File: config.mk
export PLATFORM = asap7
export DESIGN_NAME = serial_adder
export DESIGN_NICKNAME = d
export VERILOG_FILES = /design/src/rtl/serial_adder.sv
export SDC_FILE = /design/constraint.sdc
export NUM_CORES = 1
export LEC_CHECK = 0
export ABC_AREA = 1
export BUFFER_PORTS_ARGS = -buffer_cell BUFx3_ASAP7_75t_R
export CAP_MARGIN = 20
export CORE_AREA = 1 1 9.9 14.5
export CORNER = BC
export DETAILED_ROUTE_END_ITERATION = 12
export DIE_AREA = 0 0 10.9 15.5
export MAX_ROUTING_LAYER = M5
export PLACE_DENSITY = 0.54
export SYNTH_ARGS = -nofsm -noshare
export SYNTH_HDL_FRONTEND = slang
export SYNTH_SLANG_ARGS = --single-unit
File: constraint.sdc
# times in ps, capacitances in fF
create_clock -name clk -period 200 [get_ports clk]
set_input_delay 20 -clock clk [delete_from_list [all_inputs] [get_ports clk]]
set_output_delay 20 -clock clk [all_outputs]
set_load 1 [all_outputs]
File: src/rtl/serial_adder.sv
// Bit-serial adder: computes a + b + cin one bit per cycle, LSB first, under a start/busy/done handshake.
// Optional signed-overflow output enabled by defining SERIAL_ADDER_OVF_EN.
module serial_adder #(
    parameter int WIDTH = 8
) (
    input  logic             clk,
    input  logic             rst,
    input  logic             start,
    input  logic [WIDTH-1:0] a,
    input  logic [WIDTH-1:0] b,
    input  logic             cin,
    output logic             busy,
    output logic             done,
    output logic [WIDTH-1:0] sum,
    output logic             cout
`ifdef SERIAL_ADDER_OVF_EN
    ,
    output logic             ovf
`endif
);

    localparam int CNT_W = (WIDTH > 1) ? $clog2(WIDTH) : 1;
    localparam logic [CNT_W-1:0] LAST_BIT = CNT_W'(WIDTH - 1);

    typedef enum logic [1:0] {
        IDLE = 2'd0,
        RUN  = 2'd1,
        DONE = 2'd2
    } state_t;

    state_t             state_reg;
    state_t             state_next;
    logic [WIDTH-1:0]   sa_reg;
    logic [WIDTH-1:0]   sb_reg;
    logic [WIDTH-1:0]   ss_reg;
    logic               carry_reg;
    logic [CNT_W-1:0]   cnt_reg;
    logic               busy_reg;
    logic               done_reg;
    logic [WIDTH-1:0]   sum_reg;
    logic               cout_reg;

    logic               s_bit;
    logic               carry_next;
    logic               last_bit;
    logic               load;

    always_comb begin
        state_next = state_reg;
        s_bit      = sa_reg[0] ^ sb_reg[0] ^ carry_reg;
        carry_next = (sa_reg[0] & sb_reg[0]) | (sa_reg[0] & carry_reg) | (sb_reg[0] & carry_reg);
        last_bit   = (state_reg == RUN) && (cnt_reg == LAST_BIT);
        // start is only honoured outside RUN, so operands in flight are never disturbed
        load       = start && (state_reg != RUN);
        case (state_reg)
            IDLE:    if (start) state_next = RUN;
            RUN:     if (last_bit) state_next = DONE;
            DONE:    state_next = start ? RUN : IDLE;
            default: state_next = IDLE;
        endcase
    end

    always_ff @(posedge clk or posedge rst) begin
        if (rst) begin
            state_reg <= IDLE;
            sa_reg    <= '0;
            sb_reg    <= '0;
            ss_reg    <= '0;
            carry_reg <= 1'b0;
            cnt_reg   <= '0;
            busy_reg  <= 1'b0;
            done_reg  <= 1'b0;
            sum_reg   <= '0;
            cout_reg  <= 1'b0;
        end else begin
            state_reg <= state_next;
            busy_reg  <= (state_next == RUN);
            done_reg  <= (state_next == DONE);
            if (load) begin
                sa_reg    <= a;
                sb_reg    <= b;
                carry_reg <= cin;
                cnt_reg   <= '0;
            end else if (state_reg == RUN) begin
                sa_reg    <= sa_reg >> 1;
                sb_reg    <= sb_reg >> 1;
                carry_reg <= carry_next;
                ss_reg    <= {s_bit, ss_reg[WIDTH-1:1]};
                // hold the counter on the final bit so it never wraps
                if (!last_bit) cnt_reg <= cnt_reg + CNT_W'(1);
                if (last_bit) begin
                    sum_reg  <= {s_bit, ss_reg[WIDTH-1:1]};
                    cout_reg <= carry_next;
                end
            end
        end
    end

`ifdef SERIAL_ADDER_OVF_EN
    logic ovf_reg;

    // carry_reg holds the carry entering the MSB while the last bit is processed
    always_ff @(posedge clk or posedge rst) begin
        if (rst) begin
            ovf_reg <= 1'b0;
        end else if (last_bit) begin
            ovf_reg <= carry_reg ^ carry_next;
        end
    end

    assign ovf = ovf_reg;
`endif

    assign busy = busy_reg;
    assign done = done_reg;
    assign sum  = sum_reg;
    assign cout = cout_reg;

endmodule
==> metrics.md, run 1 <==
| Metric | Value |
|---|---|
| Status | finished clean |
| Final setup violation count | 0 |
| Average wire per standard cell | 1.26 µm |
| Crit. End Element | register |
| Net Switching | 586 µW |
| P_leak | 17.3 nW |
| Clock slew at reported path FFs | 17 ps |
| CP required | 238 ps |
| Vias in the first global route | 1792 |
| Largest net degree at the start of global routing | 39 |
| Post-route minimum period | 161 ps |
| VDD IR-drop max | 0.00581 V |
| Clk network pwr share | 15.7% |
| Die ar. | 169 µm² |
| ANT cells | 0 |
| Dominant cell type by area after synthesis | DFFASRHQNx1 |
| Post-route setup slack | 39.4 ps |
| WHS | 1.67 ps |
| Fmax | 6230 MHz |
| Synthesized area per cell | 0.147 µm² |
| Sequential power share | 38.2% |
| Initial core utilization | 24.5% |
| Hold Path Class | in -> reg |
| Seq/Total Area, Yosys | 50.2% |
| First-pass GRT wire length | 835 µm |
| Reg2Reg Depth | 5 |
| Max Slew Vio Count | 0 |
| #FFs+latches synth | 38 |
| CP Max Fanout | 11 |
| Initial DRC count | 19 |
| Worst endpoint data arrival time | 199 ps |
| Power per cell area | 36600 mW/mm² |
| Via/cell ratio | 4.59 |
| Clock Tree Root | BUFx4 |
| Setup bufs post-CTS | 0 |
| FF-to-FF End | cout$_DFFE_PP0P_ |
| FF-to-FF Start | done$_DFF_PP0_ |
| Syn. warnings | 1 |
| Switching Share | 41.3% |
| Synth top area share | 50.2% |
| First-pass iteration count of the detailed router | 3 |
| Residual DRC | 0 |
| Hold depth | 4 |
| Synth top area cells | DFFASRHQNx1 (50%), NAND2x1 (12%), NOR2x1 (7.0%) |
| Area grow syn2layout | 34.9% |
| Relative slew slack | 72.5% |
| Fillers | 599 |
| Count of input and output buffers | 30 |
| Post-Syn Area | 28.7 µm² |
| Worst hold endpoint | sb_reg[2]$_DFFE_PP0P_ |
| Max-cap violations | 0 |
| Net count, final | 322 |
| Commonest non-fill, non-tap cell in the layout | NAND2x1 |
| Gate power share | 46.1% |
| Post-Route WL | 502 µm |
| Cell Rows | 49 |
| Core area | 117 µm² |
| Pre-CTS setup slack | 41.9 ps |
| Dpl hpwl | 388 µm |
| Tightest Pin Transition | 87.9 ps |
| Internal power | 834 µW |
| Critical path class | reg -> reg |
| Die Ht | 15.5 µm |
| CP Launch Type | register |
| Skew-Pair Late Insertion Delay | 42 ps |
| Hold Path Origin | b[2] |
| Post-cts resize count | 0 |
| Max H-tree Level | 2 |
| Clock Skew | 2.37 ps |
| Clock sinks | 38 |
| GPL Wtd Cong | 0.526 |
| RSZ-0062 raised after global routing | false |
| CTS Buffer Depth | 2 |
| Share of layout cells above drive strength 1 | 29.5% |
| Post-route ant nets | 0 |
| Die width | 10.9 µm |
| Hold Buf Count CTS | 24 |
| Number of distinct library cells after synthesis | 22 |
| Hold Vio Cnt, Final | 0 |
| Gr usage total | 5.09% |
| IO Pins | 31 |
| Cell count after synthesis | 196 |
| Reg2Reg Setup Slack | 39 ps |
| CTS tree | built |
| Via Count | 1835 |
| CTS buffer count | 5 |
| Most frequent cells in the layout | NAND2x1 (40), DFFASRHQNx1 (38), TIEHIx1 (38), BUFx3 (34), INVx1 (33) |
| Final period utilization | 80.3% |
| Setup TNS | 0 ps |
| Grt total ovfl | 0 |
[critical path, stage by stage (launching register included)]
cell and delay, ps:
DFFASRHQNx1 59, NAND2x2 35, BUFx6f 24, NOR2x1 14, NAND2x1 13, OAI21x1 10
[power groups by stage]
stage               clock (mW)  combinational (mW)  sequential (mW)
CTS                      0.226               0.662            0.544
finish                   0.222               0.655            0.543
detailed placement           0               0.650            0.552
global placement             0               0.647            0.550
floorplan                    0               0.579            0.532
global route             0.235               0.695            0.551
[cell usage after synthesis (all sizes together)]
cell type / number
OR2: 3
TIEHI: 1
BUF: 7
OAI21: 12
OA21: 1
AO22: 1
INV: 36
AOI21: 17
OAI22: 2
NAND2: 44
NOR3: 1
DFFASRHQN: 38
FA: 1
AO21: 7
NOR2: 25
[through the flow]
stage | std cells | total power [mW] | cell area [µm²] | utilization [%]
2_1_floorplan | 233 | 1.11 | 30.3 | -
3_3_place_gp | 360 | 1.20 | 35.4 | 30.2
3_5_place_dp | 360 | 1.20 | 35.4 | 30.2
4_1_cts | 392 | 1.43 | 38.2 | 32.6
5_1_grt | 400 | 1.48 | 38.8 | 33.1
6_report | 400 | 1.42 | 38.8 | 33.1
[layout make-up]
class                           instances  area (µm²)  share of cell area [%]
Clock buffer                            8        1.04                    2.67
Inverter                               36        1.66                    4.29
Multi-Input combinational cell        114        11.5                    29.8
Sequential cell                        38        14.4                    37.2
Tap cell                               98        2.86                    7.37
Tie cell                               38        1.66                    4.29
Timing Repair Buffer                   68        5.60                    14.4
[logic make-up (layout without fill, tap and decap cells)]
family | after synthesis | count (layout) | synth area share, %
DFF | 38 | 38 | 50.2
adders and majority gates | 1 | 1 | 0.711
AOI/OAI and AO/OA | 40 | 40 | 15.7
and+or+nand+nor | 73 | 73 | 23.7
buffers and inverters | 43 | 112 | 9.54
other | 1 | 38 | 0.152
[routing by layer]
metal	track usage (%)	vias to the layer above	wire, µm	share of wire (%)
M3	8.57	57	270	54
M4	1.48	18	27	5.4
M6	-	0	0	0
M7	-	-	0	0
M1	-	757	-	-
M2	7.39	1003	185	37
M5	1.49	0	19	3.8
[worst max-delay path by stage]
| stage | to | slack, ps | startpoint |
|---|---|---|---|
| finish | cout$_DFFE_PP0P_ | 39 | done$_DFF_PP0_ |
| global route | sum[6]$_DFFE_PP0P_ | 34 | done$_DFF_PP0_ |
| CTS | cout$_DFFE_PP0P_ | 41 | done$_DFF_PP0_ |
| detailed placement | cout$_DFFE_PP0P_ | 42 | done$_DFF_PP0_ |
| global placement | cout$_DFFE_PP0P_ | 43 | done$_DFF_PP0_ |
| floorplan | carry_reg$_DFFE_PP0P_ | 56 | done$_DFF_PP0_ |
(Power assumes the default switching activity.)
==> run 2, diff against run 1 <==
Settings changed: PLACE_DENSITY 0.54 to 0.55.
Clock period 200 ps to 130 ps, I/O delays scaled along.
==> run 2 against run 1 <==
Compared with the run above:
- the flow now finishes with violations (hold timing, setup timing)
- largest power group unchanged
- highest routed layer unchanged
- first-iteration DRC count rose by 42%
- count of clock-buffer cells in the layout shrank 1
- combinational power increased by 130%
==> metrics.md, run 2 (synthesis gave the netlist of run 1 again) <==
| Metric | Value |
|---|---|
| Final period utilization | 114% |
| M2 usage | 8.49% (was 7.39%) |
| VDD IR-drop max | 0.0118 V (was 0.00581 V) |
| Hold Path Class | in -> reg (unchanged) |
| Reg2Reg Depth | 6 (was 5) |
| Final setup violation count | 40 (was 0) |
| Hold Vio Cnt, Final | 2 (was 0) |
| Commonest non-fill, non-tap cell in the layout | BUFx3 (was NAND2x1) |
| Count of input and output buffers | 30 (unchanged) |
| Power Total | 2.61 mW (was 1.42 mW) |
| P_leak | 22.5 nW (was 17.3 nW) |
| Die width | 10.9 µm (unchanged) |
| Largest net degree at the start of global routing | 39 (unchanged) |
| Most frequent cells in the layout | BUFx3 (52), BUFx2 (39), DFFASRHQNx1 (38), TIEHIx1 (38), NAND2x1 (34) (was NAND2x1 (40), DFFASRHQNx1 (38), TIEHIx1 (38), BUFx3 (34), INVx1 (33)) |
| Hold depth | 4 (unchanged) |
| Via Count | 2011 (was 1835) |
| FF-to-FF Start | done$_DFF_PP0_ (unchanged) |
| Die Ht | 15.5 µm (unchanged) |
| Clock sinks | 38 (unchanged) |
| RSZ-0062 raised after global routing | true (was false) |
| Relative slew slack | 70.6% (was 72.5%) |
| Initial core utilization | 24.5% (unchanged) |
| Max Slew Vio Count | 0 (unchanged) |
| Vias in the first global route | 2069 (was 1792) |
| CP required | 117 ps (was 238 ps) |
| Clock Tree Root | BUFx4 (unchanged) |
| Critical path class | reg -> out (was reg -> reg) |
| CTS buffer count | 5 (unchanged) |
| Gr usage total | 5.48% (was 5.09%) |
| Cell Rows | 49 (unchanged) |
| Internal power | 1.50 mW (was 834 µW) |
| Core area | 117 µm² (unchanged) |
| Skew-Pair Late Insertion Delay | 41 ps (was 42 ps) |
| Clock Skew | 2.27 ps (was 2.37 ps) |
| CP Max Fanout | 3 (was 11) |
| Via/cell ratio | 4.60 (was 4.59) |
| Post-route ant nets | 0 (unchanged) |
| CTS Buffer Depth | 2 (unchanged) |
| Reg2Reg Setup Slack | -15 ps (was 39 ps) |
| M4 GRT Util | 1.29% (was 1.48%) |
| DP Cell Count | 383 (was 360) |
| CTS tree | built (unchanged) |
| Critical Path Source | done$_DFF_PP0_ (unchanged) |
| CP Launch Type | register (unchanged) |
| Fmax | 6750 MHz |
| ANT cells | 0 (unchanged) |
| Switching Share | 42.5% (was 41.3%) |
| Initial DRC count | 27 (was 19) |
| Net count, final | 360 (was 322) |
| FF-to-FF End | sum[7]$_DFFE_PP0P_ (was cout$_DFFE_PP0P_) |
| Hold Path Origin | start (was b[2]) |
| Gate power share | 57.9% (was 46.1%) |
| Post-Route Utilization | 37.9% (was 33.1%) |
| Status | finished with violations (was finished clean) |
| Grt peak-use layer | M3 (unchanged) |
| Area grow syn2layout | 54.6% (was 34.9%) |
| Dpl hpwl | 390 µm (was 388 µm) |
| IO Pins | 31 (unchanged) |
| First-pass iteration count of the detailed router | 2 (was 3) |
| GPL Wtd Cong | 0.538 (was 0.526) |
| Max-cap violations | 0 (unchanged) |
| Grt total ovfl | 0 (unchanged) |
| Power per cell area | 58800 mW/mm² (was 36600 mW/mm²) |
| Residual DRC | 0 (unchanged) |
| Post-route setup slack | -18.2 ps (was 39.4 ps) |
| WHS | -0.0725 ps (was 1.67 ps) |
| Worst hold endpoint | sb_reg[7]$_DFFE_PP0P_ (was sb_reg[2]$_DFFE_PP0P_) |
| Worst endpoint data arrival time | 135 ps (was 199 ps) |
| Tightest Pin Transition | 94.1 ps (was 87.9 ps) |
| Sequential power share | 32.6% (was 38.2%) |
| Failing checks | hold timing, setup timing |
| Post-route minimum period | 148 ps |
| Non-filler cells, final | 437 (was 400) |
| M3 Track Usage GR | 9.25% (was 8.57%) |
| Net Switching | 1.11 mW (was 586 µW) |
| Max H-tree Level | 2 (unchanged) |
| Share of layout cells above drive strength 1 | 47.5% (was 29.5%) |
| Die ar. | 169 µm² (unchanged) |
| Crit. End Element | primary output (was register) |
| Clk network pwr share | 9.5% (was 15.7%) |
| Post-Route WL | 530 µm (was 502 µm) |
| Average wire per standard cell | 1.21 µm (was 1.26 µm) |
| First-pass GRT wire length | 929 µm (was 835 µm) |
| Clock slew at reported path FFs | 17 ps (about the same) |
run 2: routing by layer:
| layer | wire [µm] | part of all wire [%] |
|---|---|---|
| M4 | 24 | 4.5 |
| M7 | 0 | 0 |
| M5 | 13 | 2.5 |
| M2 | 201 | 38 |
| M3 | 289 | 55 |
| M6 | 0 | 0 |
run 2: power groups by stage:
stage	Clock (mW)	Sequential [mW]	Combinational, mW
detailed placement	0	0.834	1.21
floorplan	0	0.825	0.938
finish	0.249	0.851	1.51
CTS	0.254	0.854	1.48
global placement	0	0.832	1.20
global route	0.267	0.865	1.59
run 2: how the worst max path moves through the flow:
stage	endpoint	slack (ps)
detailed placement	sb_reg[5]$_DFFE_PP0P_	-19
floorplan	sa_reg[2]$_DFFE_PP0P_	-12
CTS	done	-18
global placement	sb_reg[5]$_DFFE_PP0P_	-18
finish	done	-18
global route	done	-24
run 2: timing repair:
item	in CTS	in global routing
endpoints found under the setup margin	39	40
pin swaps	17	14
cloned	5	0
hold buffers	36	0
hold endpoints to repair	27	0
setup buffers	4	2
resized for setup	42	5
run 2: layout make-up:
class                   instances  area (µm²)
clock buffers                   7       0.656
inverters                      36        1.72
well taps                      98        2.86
flip-flops and latches         38        14.4
fillers                       592        72.8
tie cells                      38        1.66
repair buffers                104        9.43
multi-input cells             116        13.7
run 2: worst max-delay path: stages, from the launching register on:
cell,delay (ps)
DFFASRHQNx1,47
BUFx3,18
INVx3,5
BUFx3,12
BUFx3,12
run 2: stage by stage:
step                      setup TNS (ps)  worst slack [ps]  cell area (µm²)  hold slack, ps
final                               -398             -18.2             44.4         -0.0725
after global routing                -585             -24.0             44.4            1.16
after CTS                           -420             -18.0             43.9           0.743
after detailed placement            -471             -19.2             37.8            25.3
after global placement              -428             -18.1             37.8            25.6
after floorplan                     -354             -12.4             30.8            12.5
==> run 3, diff against run 2 <==
==> constraint.sdc (replaced) <==
# times in ps, capacitances in fF
create_clock -name clk -period 130 [get_ports clk]
set_input_delay 6.5 -clock clk [delete_from_list [all_inputs] [get_ports clk]]
set_output_delay 6.5 -clock clk [all_outputs]
set_load 1 [all_outputs]
==> run 3 against run 2 <==
Compared with the run above:
- the run ends with setup timing unresolved
- fmax rose by 0.97%
- clock skew rose by 0.090 ps
- register-to-register slack got worse by 2 ps
- count of clock-buffer cells in the layout did not move
- combinational power barely moved
- via count rose by 0.94%
- first-iteration DRC count rose by 7.4%
- non-clock buffer count rose by 20
- flip-flop and latch count did not move
- final area rose by 3.4%
- worst setup slack improved by 1.4 ps
- largest cell class unchanged
- highest routed layer unchanged
==> metrics.md, run 3 (synthesis gave the netlist of run 1 again) <==
| Metric | Value |
|---|---|
| Crit. End Element | register (was primary output) |
| Max-cap violations | 0 (unchanged) |
| Core area | 117 µm² (unchanged) |
| Critical path class | reg -> reg (was reg -> out) |
| Clock slew at reported path FFs | 16 ps (was 17 ps) |
| Via/cell ratio | 4.45 (was 4.60) |
| Grt total ovfl | 0 (unchanged) |
| CTS buffer count | 5 (unchanged) |
| Count of input and output buffers | 30 (unchanged) |
| Post-route minimum period | 147 ps (was 148 ps) |
| Internal power | 1.51 mW (was 1.50 mW) |
| Post-route ant nets | 0 (unchanged) |
| RSZ-0062 raised after global routing | true (unchanged) |
| Most frequent cells in the layout | BUFx2 (55), BUFx3 (54), DFFASRHQNx1 (38), TIEHIx1 (38), NAND2x1 (30) (was BUFx3 (52), BUFx2 (39), DFFASRHQNx1 (38), TIEHIx1 (38), NAND2x1 (34)) |
| Critical Path Source | done$_DFF_PP0_ (unchanged) |
| Clk network pwr share | 9.5% (about the same) |
| DP Cell Count | 383 (unchanged) |
| M2 wire length | 212 µm (was 201 µm) |
| Hold depth | 5 (was 4) |
| Largest net degree at the start of global routing | 39 (unchanged) |
| CP required | 159 ps (was 117 ps) |
| Skew-Pair Late Insertion Delay | 41 ps (about the same) |
| Max H-tree Level | 2 (unchanged) |
| Hold Vio Cnt, Final | 0 (was 2) |
| Clock Skew | 2.36 ps (was 2.27 ps) |
| Cell Rows | 49 (unchanged) |
| Tightest Pin Transition | 95.0 ps (was 94.1 ps) |
| Die Ht | 15.5 µm (unchanged) |
| Final setup violation count | 38 (was 40) |
| Sequential power share | 32.4% (was 32.6%) |
| First-pass GRT wire length | 946 µm (was 929 µm) |
| CTS Buffer Depth | 2 (unchanged) |
| Worst endpoint data arrival time | 176 ps (was 135 ps) |
| Max Slew Vio Count | 0 (unchanged) |
| Clock sinks | 38 (unchanged) |
| Reg2Reg Depth | 6 (unchanged) |
| Hold Path Class | in -> reg (unchanged) |
| Power per cell area | 56800 mW/mm² (was 58800 mW/mm²) |
| Gate power share | 58.0% (was 57.9%) |
| FF-to-FF Start | done$_DFF_PP0_ (unchanged) |
| Initial core utilization | 24.5% (unchanged) |
| Power Total | 2.61 mW (about the same) |
| First-pass iteration count of the detailed router | 3 (was 2) |
| Average wire per standard cell | 1.21 µm (about the same) |
| Die ar. | 169 µm² (unchanged) |
| Pre-CTS setup slack | -19.2 ps (unchanged) |
| Residual DRC | 0 (unchanged) |
| Status | finished with violations (unchanged) |
| Die width | 10.9 µm (unchanged) |
| Fmax | 6810 MHz (was 6750 MHz) |
| Post-Route WL | 551 µm (was 530 µm) |
| P_leak | 23.8 nW (was 22.5 nW) |
| Net count, final | 379 (was 360) |
| CTS tree | built (unchanged) |
| Area grow syn2layout | 59.8% (was 54.6%) |
| Switching Share | 42.0% (was 42.5%) |
| Initial DRC count | 29 (was 27) |
| Via Count | 2030 (was 2011) |
| Relative slew slack | 70.3% (was 70.6%) |
| ANT cells | 0 (unchanged) |
| WHS | 0.443 ps (was -0.0725 ps) |
| Post-Route Utilization | 39.2% (was 37.9%) |
| Placed Area | 37.8 µm² (unchanged) |
| Vias in the first global route | 2114 (was 2069) |
| Dpl hpwl | 390 µm (unchanged) |
| GPL Wtd Cong | 0.538 (unchanged) |
| Commonest non-fill, non-tap cell in the layout | BUFx2 (was BUFx3) |
| DR WL M3 | 300 µm (was 289 µm) |
| CP Launch Type | register (unchanged) |
| Post-route setup slack | -16.8 ps (was -18.2 ps) |
| VDD IR-drop max | 0.0108 V (was 0.0118 V) |
| Fillers | 585 (was 592) |
| Clock Tree Root | BUFx4 (unchanged) |
| M4 routed WL | 25 µm (was 24 µm) |
| Hold Path Origin | a[4] (was start) |
| IO Pins | 31 (unchanged) |
| Final period utilization | 113% (was 114%) |
| Share of layout cells above drive strength 1 | 50.3% (was 47.5%) |
| Non-filler cells, final | 456 (was 437) |
| Gr usage total | 5.57% (was 5.48%) |
| Setup TNS | -414 ps (was -398 ps) |
| Failing checks | setup timing (was hold timing, setup timing) |
| Net Switching | 1.10 mW (was 1.11 mW) |
| Final instance area | 45.9 µm² (was 44.4 µm²) |
| CP Max Fanout | 5 (was 3) |
[run 3: cell types whose count changed in the layout (fill, tap and decap cells not counted), moves of 2 or more]
cell | before | now
BUFx3 | 52 | 54
BUFx2 | 39 | 55
NAND2x2 | 11 | 15
NOR2x2 | 26 | 22
NOR2x1 | 0 | 3
NAND2x1 | 34 | 30
[run 3: worst paths after layout]
check	to	slack (ps)
worst max-delay path	sa_reg[3]$_DFFE_PP0P_	-17
worst min-delay path	sa_reg[4]$_DFFE_PP0P_	0.4
worst max register to register	sa_reg[3]$_DFFE_PP0P_	-17
worst min register to register	sum[5]$_DFFE_PP0P_	38
max in group asynchronous	sb_reg[7]$_DFFE_PP0P_	104
min in group asynchronous	sum[6]$_DFFE_PP0P_	0.8
[run 3: what timing repair did]
| action | CTS | global route |
|---|---|---|
| setup buffers | 8 | 1 |
| gates cloned | 5 | 0 |
| gates resized for setup | 33 | 17 |
| hold buffers | 47 | 5 |
| endpoints found under the setup margin | 38 | 40 |
| pin swaps | 17 | 27 |
| endpoints found under the hold margin | 56 | 5 |
[run 3: metal layers]
layer  part of all wire, %  global-route usage (%)  up-vias
M1                       -                       -      870
M2                      38                    8.36     1090
M3                      54                    9.53       57
M4                     4.5                    1.43       13
M5                     2.4                    1.30        0
M6                       0                       -        0
M7                       0                       -        -
[run 3: power by group through the flow]
stage | clock network [mW] | registers, mW | logic, mW
after CTS | 0.254 | 0.834 | 1.45
after global routing | 0.267 | 0.860 | 1.59
after global placement | 0 | 0.832 | 1.20
final | 0.249 | 0.846 | 1.51
after floorplan | 0 | 0.825 | 0.938
after detailed placement | 0 | 0.834 | 1.21
[run 3: worst max-delay path: stages, from the launching register on]
cell	delay [ps]
DFFASRHQNx1	51
BUFx3	20
INVx3	5
OA21x2	22
BUFx6f	18
NAND2x1	8
NAND2x1	9
[run 3: final cells by class]
cell class              instances  area, µm²  area share (%)
clock buffers                   7      0.656            1.43
repair buffers                124       11.0            24.0
inverters                      36       1.72            3.75
flip-flops and latches         38       14.4            31.4
tie cells                      38       1.66            3.62
well taps                      98       2.86            6.23
multi-input cells             115       13.6            29.5
